$ cat src/rtl/ahb_pkg.sv
// Shared AHB bus encodings and the burst-length helper used by the arbiter.
package ahb_pkg;

  typedef enum logic [1:0] {
    IDLE   = 2'b00,
    BUSY   = 2'b01,
    NONSEQ = 2'b10,
    SEQ    = 2'b11
  } htrans_e;

  typedef enum logic [2:0] {
    SINGLE = 3'd0,
    INCR   = 3'd1,
    WRAP4  = 3'd2,
    INCR4  = 3'd3,
    WRAP8  = 3'd4,
    INCR8  = 3'd5,
    WRAP16 = 3'd6,
    INCR16 = 3'd7
  } hburst_e;

  typedef enum logic [1:0] {
    OKAY  = 2'b00,
    ERROR = 2'b01,
    RETRY = 2'b10,
    SPLIT = 2'b11
  } hresp_e;

  // Beats still to come after the NONSEQ beat of a fixed-length burst.
  function automatic logic [3:0] burst_beats(hburst_e b);
    case (b)
      WRAP4, INCR4:   return 4'd3;
      WRAP8, INCR8:   return 4'd7;
      WRAP16, INCR16: return 4'd15;
      default:        return 4'd0;
    endcase
  endfunction

endpackage

$ cat src/rtl/ahb_rr_picker.sv
// Combinational masked round-robin find-first; falls back to DEF_MASTER.
module ahb_rr_picker
  import ahb_pkg::*;
#(
  parameter int NUM_MASTERS = 4,
  parameter int IDX_W       = 2,
  parameter int DEF_MASTER  = 0
) (
  input  logic [NUM_MASTERS-1:0] req,
  input  logic [NUM_MASTERS-1:0] mask,
  input  logic [IDX_W-1:0]       ptr,
  output logic [NUM_MASTERS-1:0] grant,
  output logic [IDX_W-1:0]       idx
);

  logic [NUM_MASTERS-1:0] eligible;
  logic                   hi_found;
  logic                   lo_found;
  logic [IDX_W-1:0]       hi_idx;
  logic [IDX_W-1:0]       lo_idx;

  assign eligible = req & ~mask;

  // Descending scan so the last hit in each half is the lowest index.
  always_comb begin
    hi_found = 1'b0;
    lo_found = 1'b0;
    hi_idx   = '0;
    lo_idx   = '0;
    for (int i = NUM_MASTERS - 1; i >= 0; i--) begin
      if (eligible[i]) begin
        if (i > int'(ptr)) begin
          hi_found = 1'b1;
          hi_idx   = IDX_W'(i);
        end else begin
          lo_found = 1'b1;
          lo_idx   = IDX_W'(i);
        end
      end
    end
  end

  always_comb begin
    if (hi_found) begin
      idx = hi_idx;
    end else if (lo_found) begin
      idx = lo_idx;
    end else begin
      idx = IDX_W'(DEF_MASTER);
    end
    grant      = '0;
    grant[idx] = 1'b1;
  end

endmodule

$ cat src/rtl/ahb_bus_arbiter.sv
// AHB multi-master arbiter: round-robin grant, burst/lock hold, bus parking.
// Optional split support is enabled with the AHB_ARB_SPLIT_EN macro.
module ahb_bus_arbiter
  import ahb_pkg::*;
#(
  parameter int NUM_MASTERS = 4,
  parameter int HMASTER_W   = 4,
  parameter int HRESP_W     = 2,
  parameter int DEF_MASTER  = 0
) (
  input  logic                   HCLK,
  input  logic                   HRESET,
  input  logic [NUM_MASTERS-1:0] HBUSREQ,
  input  logic [NUM_MASTERS-1:0] HLOCK,
  input  logic [1:0]             HTRANS,
  input  logic [2:0]             HBURST,
  input  logic                   HREADY,
  input  logic [HRESP_W-1:0]     HRESP,
`ifdef AHB_ARB_SPLIT_EN
  input  logic [NUM_MASTERS-1:0] HSPLIT,
`endif
  output logic [NUM_MASTERS-1:0] HGRANT,
  output logic [HMASTER_W-1:0]   HMASTER,
  output logic                   HMASTLOCK
);

  typedef enum logic [1:0] {ARB_IDLE, ARB_BURST, ARB_LOCKED} arb_state_e;

  localparam int                     IDX_W     = $clog2(NUM_MASTERS);
  localparam logic [IDX_W-1:0]       DEF_IDX   = IDX_W'(DEF_MASTER);
  localparam logic [NUM_MASTERS-1:0] DEF_GRANT = {{(NUM_MASTERS-1){1'b0}}, 1'b1} << DEF_MASTER;

  htrans_e trans;
  hburst_e burst;
  hresp_e  resp;

  logic [NUM_MASTERS-1:0] grant;
  logic [NUM_MASTERS-1:0] win_grant;
  logic [NUM_MASTERS-1:0] split_mask;
  logic [IDX_W-1:0]       grant_idx;
  logic [IDX_W-1:0]       master;
  logic [IDX_W-1:0]       rr_ptr;
  logic [IDX_W-1:0]       win_idx;
  logic                   mastlock;
  logic                   force_arb;
  logic [3:0]             beats_left;
  logic [3:0]             beats_nxt;
  arb_state_e             state;

  logic handover;
  logic lock_hold;
  logic release_pt;
  logic arb_pt;
  logic regrant;

  assign trans = htrans_e'(HTRANS);
  assign burst = hburst_e'(HBURST);
  assign resp  = hresp_e'(HRESP[1:0]);

  ahb_rr_picker #(
    .NUM_MASTERS (NUM_MASTERS),
    .IDX_W       (IDX_W),
    .DEF_MASTER  (DEF_MASTER)
  ) u_picker (
    .req   (HBUSREQ),
    .mask  (split_mask),
    .ptr   (rr_ptr),
    .grant (win_grant),
    .idx   (win_idx)
  );

  // While a new grant waits for its first ready edge, the old owner is only
  // finishing its address phase, so no further arbitration happens.
  always_comb begin
    handover   = (grant_idx != master);
    lock_hold  = HLOCK[master];
    release_pt = (trans == IDLE)
              || (trans == NONSEQ && burst == SINGLE)
              || (trans == SEQ && state != ARB_IDLE && beats_left == 4'd1)
              || (burst == INCR && (trans == NONSEQ || trans == SEQ) && !HBUSREQ[master]);
    arb_pt     = HREADY && (force_arb || (!handover && !lock_hold && release_pt));
    regrant    = arb_pt && (win_idx != grant_idx);
  end

  always_comb begin
    beats_nxt = beats_left;
    if (trans == NONSEQ) begin
      beats_nxt = burst_beats(burst);
    end else if (trans == SEQ && beats_left != 4'd0) begin
      beats_nxt = beats_left - 4'd1;
    end
  end

  always_ff @(posedge HCLK) begin
    if (HRESET) begin
      grant      <= DEF_GRANT;
      grant_idx  <= DEF_IDX;
      master     <= DEF_IDX;
      rr_ptr     <= DEF_IDX;
      mastlock   <= 1'b0;
      beats_left <= 4'd0;
      force_arb  <= 1'b0;
      state      <= ARB_IDLE;
    end else if (HREADY) begin
      beats_left <= beats_nxt;
      force_arb  <= 1'b0;
      master     <= grant_idx;
      mastlock   <= HLOCK[grant_idx];
      if (HLOCK[grant_idx]) begin
        state <= ARB_LOCKED;
      end else if (beats_nxt != 4'd0) begin
        state <= ARB_BURST;
      end else begin
        state <= ARB_IDLE;
      end
      if (regrant) begin
        grant     <= win_grant;
        grant_idx <= win_idx;
        rr_ptr    <= win_idx;
      end
    end else begin
      // First cycle of a two-cycle response: only the responses act here.
      case (resp)
        ERROR: begin
          beats_left <= 4'd0;
          force_arb  <= 1'b1;
          state      <= mastlock ? ARB_LOCKED : ARB_IDLE;
        end
        RETRY: begin
          beats_left <= 4'd0;
          state      <= mastlock ? ARB_LOCKED : ARB_IDLE;
        end
        SPLIT: begin
          beats_left <= 4'd0;
          state      <= mastlock ? ARB_LOCKED : ARB_IDLE;
`ifdef AHB_ARB_SPLIT_EN
          force_arb  <= 1'b1;
`endif
        end
        default: ;
      endcase
    end
  end

`ifdef AHB_ARB_SPLIT_EN
  logic [NUM_MASTERS-1:0] split_set;

  always_comb begin
    split_set = '0;
    if (!HREADY && resp == SPLIT && master != DEF_IDX) begin
      split_set[master] = 1'b1;
    end
  end

  // A resume pulse beats a coincident split; the parked master is never masked.
  always_ff @(posedge HCLK) begin
    if (HRESET) begin
      split_mask <= '0;
    end else begin
      split_mask <= (split_mask | split_set) & ~HSPLIT & ~DEF_GRANT;
    end
  end
`else
  assign split_mask = '0;
`endif

  assign HGRANT    = grant;
  assign HMASTER   = HMASTER_W'(master);
  assign HMASTLOCK = mastlock;

endmodule
$ cat config.mk
export PLATFORM = ihp-sg13g2
export DESIGN_NAME = ahb_bus_arbiter
export DESIGN_NICKNAME = d
export VERILOG_FILES = /design/src/rtl/ahb_pkg.sv /design/src/rtl/ahb_rr_picker.sv /design/src/rtl/ahb_bus_arbiter.sv
export SDC_FILE = /design/constraint.sdc
export NUM_CORES = 1
export LEC_CHECK = 0
export ABC_AREA = 1
export BUFFER_PORTS_ARGS = -buffer_cell sg13g2_buf_2
export CORE_AREA = 22 22 92 95
export CTS_CLUSTER_SIZE = 7
export DETAILED_ROUTE_END_ITERATION = 16
export DIE_AREA = 0 0 114 117
export GPL_ROUTABILITY_DRIVEN = 1
export GPL_TIMING_DRIVEN = 0
export PLACE_DENSITY = 0.76
export SYNTH_ARGS = -nofsm -noshare
export SYNTH_HDL_FRONTEND = slang
export SYNTH_SLANG_ARGS = --single-unit
export TNS_END_PERCENT = 5
$ cat constraint.sdc
create_clock -name HCLK -period 1.75 [get_ports HCLK]
set_input_delay 0.35 -clock HCLK [delete_from_list [all_inputs] [get_ports HCLK]]
set_output_delay 0.35 -clock HCLK [all_outputs]
set_load 0.05 [all_outputs]
==> results of run 1 <==
==> metal layers <==
layer,vias to the layer above,track usage (%),part of all wire (%)
Metal4,0,0,3.2
Metal2,495,10.94,50
Metal1,635,-,-
Metal5,-,0,0
Metal3,29,7.408,47
==> where the power goes <==
group | switching [µW] | internal (µW)
registers | 9.45 | 514
logic | 89.7 | 54.9
clock network | 85.1 | 105
total | 184 | 673
==> cell families after synthesis <==
| logic type | after synthesis | share of synthesized area [%] |
|---|---|---|
| buf+inv | 26 | 9.192 |
| simple gates | 100 | 41.07 |
| compound gates | 25 | 11.25 |
| other cells | 2 | 0.6873 |
| flops | 16 | 37.11 |
| xor+xnor | 1 | 0.6873 |
==> cell usage in the layout, fill, tap and decap left out <==
| cell type | n |
|---|---|
| buf_16 | 1 |
| inv_4 | 1 |
| xor2_1 | 1 |
| dfrbpq_1 | 16 |
| a21oi_1 | 13 |
| buf_4 | 5 |
| o21ai_1 | 10 |
| inv_1 | 20 |
| nor2b_1 | 5 |
| buf_1 | 7 |
| a221oi_1 | 1 |
| nor4_1 | 1 |
| nand4_1 | 1 |
| nor2_1 | 15 |
| nand2b_2 | 3 |
| buf_2 | 24 |
| nand3_1 | 14 |
| nand2b_1 | 5 |
| tielo | 2 |
| nor2_2 | 2 |
| or2_1 | 1 |
| nor3_1 | 9 |
| a21oi_2 | 1 |
| nand2_1 | 32 |
| nand2_2 | 12 |
| tiehi | 16 |
==> worst max-delay path by stage <==
stage | depth (start not counted) | slack (ns) | start | to
floorplan | 11 | 0.54 | HBURST[2] | rr_ptr[0]
global placement | 13 | 0.31 | HBURST[2] | HGRANT[1]
detailed placement | 12 | 0.25 | rr_ptr[1] | HGRANT[1]
CTS | 12 | 0.23 | rr_ptr[1] | HGRANT[1]
global route | 12 | 0.06 | rr_ptr[1] | HGRANT[1]
finish | 12 | 0.20 | rr_ptr[1] | HGRANT[1]
==> worst max-delay path: stages (launching register included) <==
cell and delay, ns:
dfrbpq_1 0.22, buf_16 0.09, buf_1 0.20, inv_4 0.07, nor2_1 0.09, nor3_1 0.05, nor4_1 0.18, nand2_1 0.10
nand2_1 0.13, nand2_2 0.14, nand2b_2 0.05, nand2_1 0.05, nor2_1 0.06
==> flip-flops by register name, summed over array words and instances, names as in the netlist <==
register	cells
HGRANT	4
HMASTLOCK	1
beats_left	4
force_arb	1
master	2
rr_ptr	2
state	2
==> stage by stage <==
step,total power (µW),instance area [µm²],utilization (%)
5_1_grt,897.6,2540,50.82
3_5_place_dp,672.1,2468,49.36
2_1_floorplan,629.0,2228,-
4_1_cts,861.4,2540,50.82
6_report,857.8,2540,50.82
3_3_place_gp,668.1,2446,48.93
==> cell type report <==
class                      count  area, µm²
buffer                         5      74.39
clock buffer                   5      72.58
fill                         322       2459
inverter                      21      119.8
multi-input combinational    126       1119
sequential                    16      783.8
tie                           18      130.6
timing repair buffer          27      239.5
==> impl_metrics.json, run 1 <==
{
  "status": "finished clean",
  "dr_wl_metal3_um": 1890,
  "diodes": 0,
  "power_density_nw_per_um2": 337.7,
  "clock.fmax_mhz": 646.5,
  "rsz0062_at_grt": "no",
  "fin_crit_ns": 1.547,
  "cts_buffers": 5,
  "h-tree-depth": 2,
  "yosysTopAreaCellShare_pct": 37.11,
  "min_period_over_period_pct": 88.39,
  "synth_common_cells": "32 x nand2_1, 20 x inv_1, 16 x dfrbpq_1",
  "synth.most_common_cell": "nand2_1",
  "crit_path_start_kind": "register",
  "gp_congestion": 0.5151,
  "holdPathStages": 2,
  "fin_skew_ns": 0.002491,
  "grt_first_pass_wirelength_um": 6580,
  "wl_metal2_um": 2011,
  "num_vias": 1159,
  "drive_gt1_share_pct": 22.48,
  "drv_fanout": 0,
  "ir_drop_mv": 3.266,
  "worstMarginPinSlew_ns": 0.3808,
  "core_um2": 4999,
  "cts.sinks": 16,
  "reg2reg_slack_ns": 0.20,
  "grt_use_total_pct": 4.496,
  "antenna_found_initial": 0,
  "endpoint_kind": "register",
  "tapCellCount": 0,
  "post-place-ws_ns": 0.2450,
  "required_ns": 1.81,
  "drcViolationCount": 0,
  "cts.repair.resized": 0,
  "holdWs_ns": 0.3043,
  "worstPathMaxFanout": 8,
  "rr_endpoint": "HGRANT[1]",
  "wl_per_cell_um": 18.50,
  "yosys_warnings": 1,
  "grt_remaining_overflow": 0,
  "setup.worst_path.class": "register to register",
  "drtAntennaViolNets": 0,
  "max_cap_viol_count": 0,
  "crit_arrival_ns": 1.61,
  "synth_top_cell_by_area": "dfrbpq_1",
  "syn_avg_cell_area_um2": 12.42,
  "syn_to_final_growth_pct": 20.27,
  "synthTopCellsByArea": "dfrbpq_1 37%, nand2_1 11%, nand2_2 6.2%",
  "rows": 19,
  "ctsLongestPathBuffers": 2,
  "holdBufCountCts": 0,
  "die_w_um": 114,
  "ys_seq_elements": 16,
  "synthesis.instances": 170,
  "r2r-start": "rr_ptr[1]",
  "nNetsFinal": 238,
  "first_global_vias": 1184,
  "tns_ns": 0,
  "ys_seq_area_share_pct": 37.11,
  "viasPerCell": 5.317,
  "final-instance-count-excl-fill": 218,
  "finalSetupViolCount": 0,
  "maxSlewViolCount": 0,
  "netlist_area_um2": 2112,
  "holdPathEnd": "state[0]",
  "worstRegToRegCells": 12,
  "ios": 27,
  "clk_pin_slew_ns": 0.04,
  "p_leak_uw": 0.1609,
  "wl_metal4_um": 131,
  "hp-class": "register to register",
  "yosysUniqueCellTypes": 24,
  "postCtsSetupBuffers": 0,
  "first_pass_iters": 4,
  "finalHoldViolCount": 0,
  "dp_hpwl_um": 3306,
  "max_slew_margin_pct": 84.81,
  "wl_um": 4033,
  "dp.cells": 213,
  "hold_start": "state[0]",
  "clock_latency_ns": 0.18,
  "ys.flop_type": "dfrbpq_1",
  "die_h_um": 117,
  "worst_slack_ns": 0.2032,
  "drtIter0Drc": 96,
  "die-area_um2": 13340,
  "io_buffer_count": 24,
  "grt_max_degree": 9,
  "cts_tree": "built",
  "cts_root_buffer": "buf_4",
  "start_util_pct": 42.25
}
Note: power is estimated with default switching activity, not from simulation.
==> inputs of run 2 (changes only) <==
--- a/config.mk
+++ b/config.mk
@@ -14,6 +14,7 @@
 export GPL_ROUTABILITY_DRIVEN = 1
 export GPL_TIMING_DRIVEN = 0
 export PLACE_DENSITY = 0.76
+export REMOVE_ABC_BUFFERS = 1
 export SYNTH_ARGS = -nofsm -noshare
 export SYNTH_HDL_FRONTEND = slang
 export SYNTH_SLANG_ARGS = --single-unit
==> impl_metrics.json, run 2 (synthesis results as in run 1) <==
{
  "maxSlewViolCount": 0,
  "dr_wl_metal3_um": 1646,
  "clock_latency_ns": 0.18,
  "worst-path-buf-inv": 1,
  "syn_to_final_growth_pct": 17.10,
  "finalSetupViolCount": 0,
  "drv_fanout": 0,
  "grt_max_degree": 9,
  "drcViolationCount": 0,
  "cts.repair.resized": 0,
  "grt_remaining_overflow": 0,
  "critical-path-max-stage-delay_ns": 0.20,
  "multiInputGateArea_um2": 1119,
  "routed.top_layer": "Metal4",
  "critPathTopFamily": "simple AND/OR/NAND/NOR gates",
  "first_pass_iters": 4,
  "cts_tree": "built",
  "hp-class": "register to register",
  "finalHoldViolCount": 0,
  "dp_hpwl_um": 3128,
  "wl_metal4_um": 35,
  "die_w_um": 114,
  "tns_ns": 0,
  "layout_commonest_cell": "nand2_1",
  "wl_metal2_um": 2105,
  "worstPathMaxFanout": 8,
  "tapCellCount": 0,
  "setup.worst_path.class": "register to register",
  "power_density_nw_per_um2": 342.9,
  "grt_use_total_pct": 4.230,
  "worstMarginPinSlew_ns": 0.3586,
  "core_um2": 4999,
  "die_h_um": 117,
  "fillCellCount": 329,
  "grt_first_pass_wirelength_um": 6328,
  "cts_root_buffer": "buf_4",
  "nNetsFinal": 234,
  "p_leak_uw": 0.1622,
  "io_buffer_count": 24,
  "fin_skew_ns": 0.003350,
  "crit_arrival_ns": 1.44,
  "worstPathCellList": "buf_1 -> nand3_1 -> nand2_1 -> nand2_1 -> nand2b_2 -> nand2_2 -> nand2_1 -> nand2_2 -> a21oi_2 -> nand2_2 -> nand2b_2 -> nand2_1 -> nor2_1",
  "viasPerCell": 5.005,
  "postCtsSetupBuffers": 0,
  "num_vias": 1071,
  "rows": 19,
  "drtIter0Drc": 40,
  "critPathSlowestCell": "dfrbpq_1",
  "clk_pin_slew_ns": 0.04,
  "wl_per_cell_um": 17.70,
  "layout_common_cells": "32 x nand2_1, 24 x buf_2, 20 x inv_1",
  "cpMostUsedCell": "nand2_1",
  "ff_latch_area_um2": 783.8,
  "drtAntennaViolNets": 0,
  "ir_drop_mv": 3.065,
  "ctsLongestPathBuffers": 2,
  "max_slew_margin_pct": 85.70,
  "h-tree-depth": 2,
  "die-area_um2": 13340,
  "holdBufCountCts": 0,
  "cts_buffers": 5,
  "fin_crit_ns": 1.380,
  "r2r-start": "rr_ptr[1]",
  "max_cap_viol_count": 0,
  "hold_start": "force_arb",
  "critical_path.startpoint": "rr_ptr[1]",
  "diodes": 0,
  "totalPowerFinal_uw": 848.0,
  "min_period_over_period_pct": 78.84,
  "rsz0062_at_grt": "no",
  "antenna_found_initial": 0,
  "drive_gt1_share_pct": 22.43,
  "first_global_vias": 1141,
  "endpoint_kind": "register",
  "crit_path_start_kind": "register",
  "start_util_pct": 42.25,
  "clock.fmax_mhz": 724.8,
  "status": "finished clean",
  "required_ns": 1.81,
  "cts.sinks": 16,
  "wl_um": 3787,
  "gp_congestion": 0.4848,
  "ios": 27
}
-- run 2: layer usage --
layer / global-route usage [%] / vias to the layer above
Metal1: - / 626
Metal2: 10.62 / 439
Metal3: 6.715 / 6
Metal4: 0 / 0
Metal5: 0 / -
-- run 2: area by class of cell --
| cell class | instances | area share, % |
|---|---|---|
| clock buffer | 5 | 2.935 |
| sequential | 16 | 31.69 |
| tie | 18 | 5.282 |
| multi-input combinational | 126 | 45.27 |
| inverter | 21 | 4.842 |
| timing repair buffer | 28 | 9.978 |
-- run 2: worst paths after layout --
kind,slack [ns],cells after the start,end
worst min-delay path,0.28,2,force_arb
worst max-delay path,0.37,13,HGRANT[1]
worst max register to register,0.37,13,HGRANT[1]
worst min register to register,0.28,2,force_arb
-- run 2: report_power, final --
| part | switching [µW] | total [µW] | internal, µW |
|---|---|---|---|
| logic | 86.6 | 138 | 51.1 |
| registers | 9.10 | 523 | 514 |
| clock network | 82.6 | 187 | 105 |
-- run 2: worst register-to-register path: cells and delay by family, from the launching register on --
family                 cells  stage delay (ns)
and+or+nand+nor           11             0.75
DFF                        1             0.20
buffers and inverters      1             0.19
AOI/OAI and AO/OA          1             0.13
-- run 2: stage by stage --
step / util [%] / cell area [µm²] / setup WS [ns] / cells / hold slack (ns)
6_report: 49.47 / 2473 / 0.3703 / 214 / 0.2843
5_1_grt: 49.47 / 2473 / 0.2108 / 214 / 0.2924
2_1_floorplan: - / 2154 / 0.5352 / 181 / 0.2633
4_1_cts: 49.47 / 2473 / 0.3540 / 214 / 0.2907
3_5_place_dp: 48.02 / 2400 / 0.2983 / 209 / 0.2835
3_3_place_gp: 47.44 / 2371 / 0.3057 / 205 / 0.2757
==> inputs of run 3 (changes only) <==
--- a/config.mk
+++ b/config.mk
@@ -13,7 +13,7 @@
 export DIE_AREA = 0 0 114 117
 export GPL_ROUTABILITY_DRIVEN = 1
 export GPL_TIMING_DRIVEN = 0
-export PLACE_DENSITY = 0.76
+export PLACE_DENSITY = 0.79
 export REMOVE_ABC_BUFFERS = 1
 export SYNTH_ARGS = -nofsm -noshare
 export SYNTH_HDL_FRONTEND = slang
==> constraint.sdc (replaced) <==
create_clock -name HCLK -period 1.26 [get_ports HCLK]
set_input_delay 0.252 -clock HCLK [delete_from_list [all_inputs] [get_ports HCLK]]
set_output_delay 0.252 -clock HCLK [all_outputs]
set_load 0.05 [all_outputs]
==> impl_metrics.json, run 3 (synthesis results as in run 1) <==
{
  "dr_wl_metal3_um": 1615,
  "diodes": 0,
  "die_w_um": 114,
  "start_util_pct": 42.25,
  "max_cap_viol_count": 0,
  "fin_skew_ns": 0.002998,
  "power_density_nw_per_um2": 457.9,
  "io_buffer_count": 24,
  "drive_gt1_share_pct": 30.09,
  "nNetsFinal": 246,
  "max_slew_margin_pct": 85.25,
  "clock.fmax_mhz": 819.6,
  "worstPathMaxFanout": 8,
  "critPathTopFamily": "simple AND/OR/NAND/NOR gates",
  "setup.worst_path.class": "register to register",
  "wl_metal4_um": 194,
  "first_global_vias": 1141,
  "worstPathCellList": "buf_8 -> inv_4 -> nand2_2 -> nand2_2 -> nand2b_2 -> nand2_1 -> nand2_2 -> a21oi_2 -> nand2_2 -> buf_1 -> nand2_2 -> a21oi_1",
  "grt_first_pass_wirelength_um": 6472,
  "final-instance-count-excl-fill": 226,
  "first_pass_iters": 4,
  "fin_crit_ns": 1.220,
  "layout_common_cells": "26 x nand2_1, 26 x buf_2, 19 x inv_1",
  "hp-class": "input pin to register",
  "drtIter0Drc": 65,
  "clk_pin_slew_ns": 0.04,
  "ios": 27,
  "wl_metal2_um": 2304,
  "finalSetupViolCount": 0,
  "switching_share_pct": 21.69,
  "viasPerCell": 5.252,
  "p_leak_uw": 0.1575,
  "worstMarginPinSlew_ns": 0.3698,
  "num_vias": 1187,
  "drtAntennaViolNets": 0,
  "h-tree-depth": 2,
  "cts.sinks": 16,
  "ctsLongestPathBuffers": 2,
  "ir_drop_mv": 6.010,
  "seqPwrFrac_pct": 60.4,
  "maxSlewViolCount": 0,
  "grt_remaining_overflow": 0,
  "required_ns": 1.32,
  "min_period_over_period_pct": 96.83,
  "worst-path-buf-inv": 3,
  "worst_slack_ns": 0.03989,
  "status": "finished clean",
  "core_um2": 4999,
  "die-area_um2": 13340,
  "p_sw_uw": 262.1,
  "die_h_um": 117,
  "drcViolationCount": 0,
  "endpoint_kind": "register",
  "clock_power_share_pct": 21.7,
  "clock_latency_ns": 0.18,
  "crit_arrival_ns": 1.28,
  "cts_buffers": 5,
  "finalHoldViolCount": 0,
  "comb_power_share_pct": 18.0,
  "grt_use_total_pct": 4.387,
  "syn_to_final_growth_pct": 24.91,
  "grt_max_degree": 9,
  "cts_root_buffer": "buf_4",
  "dp.cells": 209,
  "dp_hpwl_um": 3174,
  "tapCellCount": 0,
  "post-place-ws_ns": -0.1587,
  "gp_congestion": 0.4731,
  "wl_um": 4114,
  "p_int_uw": 945.9,
  "antenna_found_initial": 0,
  "drv_fanout": 0,
  "rows": 19,
  "crit_path_start_kind": "register",
  "cts_tree": "built",
  "cpMostUsedCell": "nand2_2",
  "critical-path-max-stage-delay_ns": 0.20,
  "wl_per_cell_um": 18.20,
  "critPathSlowestCell": "dfrbpq_2",
  "rsz0062_at_grt": "yes"
}
run 3: cell types whose count changed in the layout (fill, tap and decap cells not counted), moves of 2 or more:
cell / change
nor2_2: +4
buf_2: +2
nand2_2: +6
buf_1: +9
nor2_1: -4
nand2_1: -6
dfrbpq_1: -4
dfrbpq_2: +4
run 3: per-layer routing:
metal | vias up | part of all wire [%] | track usage [%]
Metal1 | 651 | - | -
Metal2 | 500 | 56 | 11.62
Metal3 | 36 | 39 | 6.493
Metal4 | 0 | 4.7 | 0
Metal5 | - | 0 | 0
run 3: cell type report:
cell class / instances / area (µm²)
clock buffer: 5 / 72.58
timing repair buffer: 40 / 353.8
fill: 303 / 2361
inverter: 21 / 121.6
sequential: 16 / 791.1
multi-input combinational: 126 / 1168
tie: 18 / 130.6
run 3: through the flow:
step	instance area (µm²)	total power, µW	utilization [%]	TNS, ns	hold WS, ns
final	2638	1208	52.78	0	0.2053
after global routing	2638	1261	52.78	-0.1415	0.2075
after CTS	2515	1195	50.31	0	0.2033
after detailed placement	2400	925.1	48.02	-0.7613	0.2826
after global placement	2371	919.9	47.44	-0.4375	0.2755
after floorplan	2154	863.3	-	0	0.2633
run 3: path summary, 6_finish.rpt:
check                           slack (ns)       endpoint  cells after the start       from
worst max-delay path                  0.04      rr_ptr[1]                     12  rr_ptr[1]
worst min-delay path                  0.21  beats_left[1]                      2     HRESET
worst max register to register        0.04      rr_ptr[1]                     12  rr_ptr[1]
worst min register to register        0.29      force_arb                      2  force_arb
run 3: timing repair:
| action | 4_1_cts | 5_1_grt |
|---|---|---|
| setup buffers | 2 | 10 |
| setup endpoints to repair | 6 | 6 |
| resized for setup | 7 | 14 |
| hold endpoints to repair | 0 | 0 |
| pin swaps | 3 | 7 |
| hold buffers | 0 | 0 |
run 3: power by group through the flow:
stage / Combinational [µW] / Clock (µW) / Sequential [µW]
3_5_place_dp: 192 / 0 / 734
3_3_place_gp: 185 / 0 / 734
2_1_floorplan: 110 / 0 / 753
5_1_grt: 241 / 290 / 731
4_1_cts: 198 / 269 / 728
6_report: 217 / 262 / 729
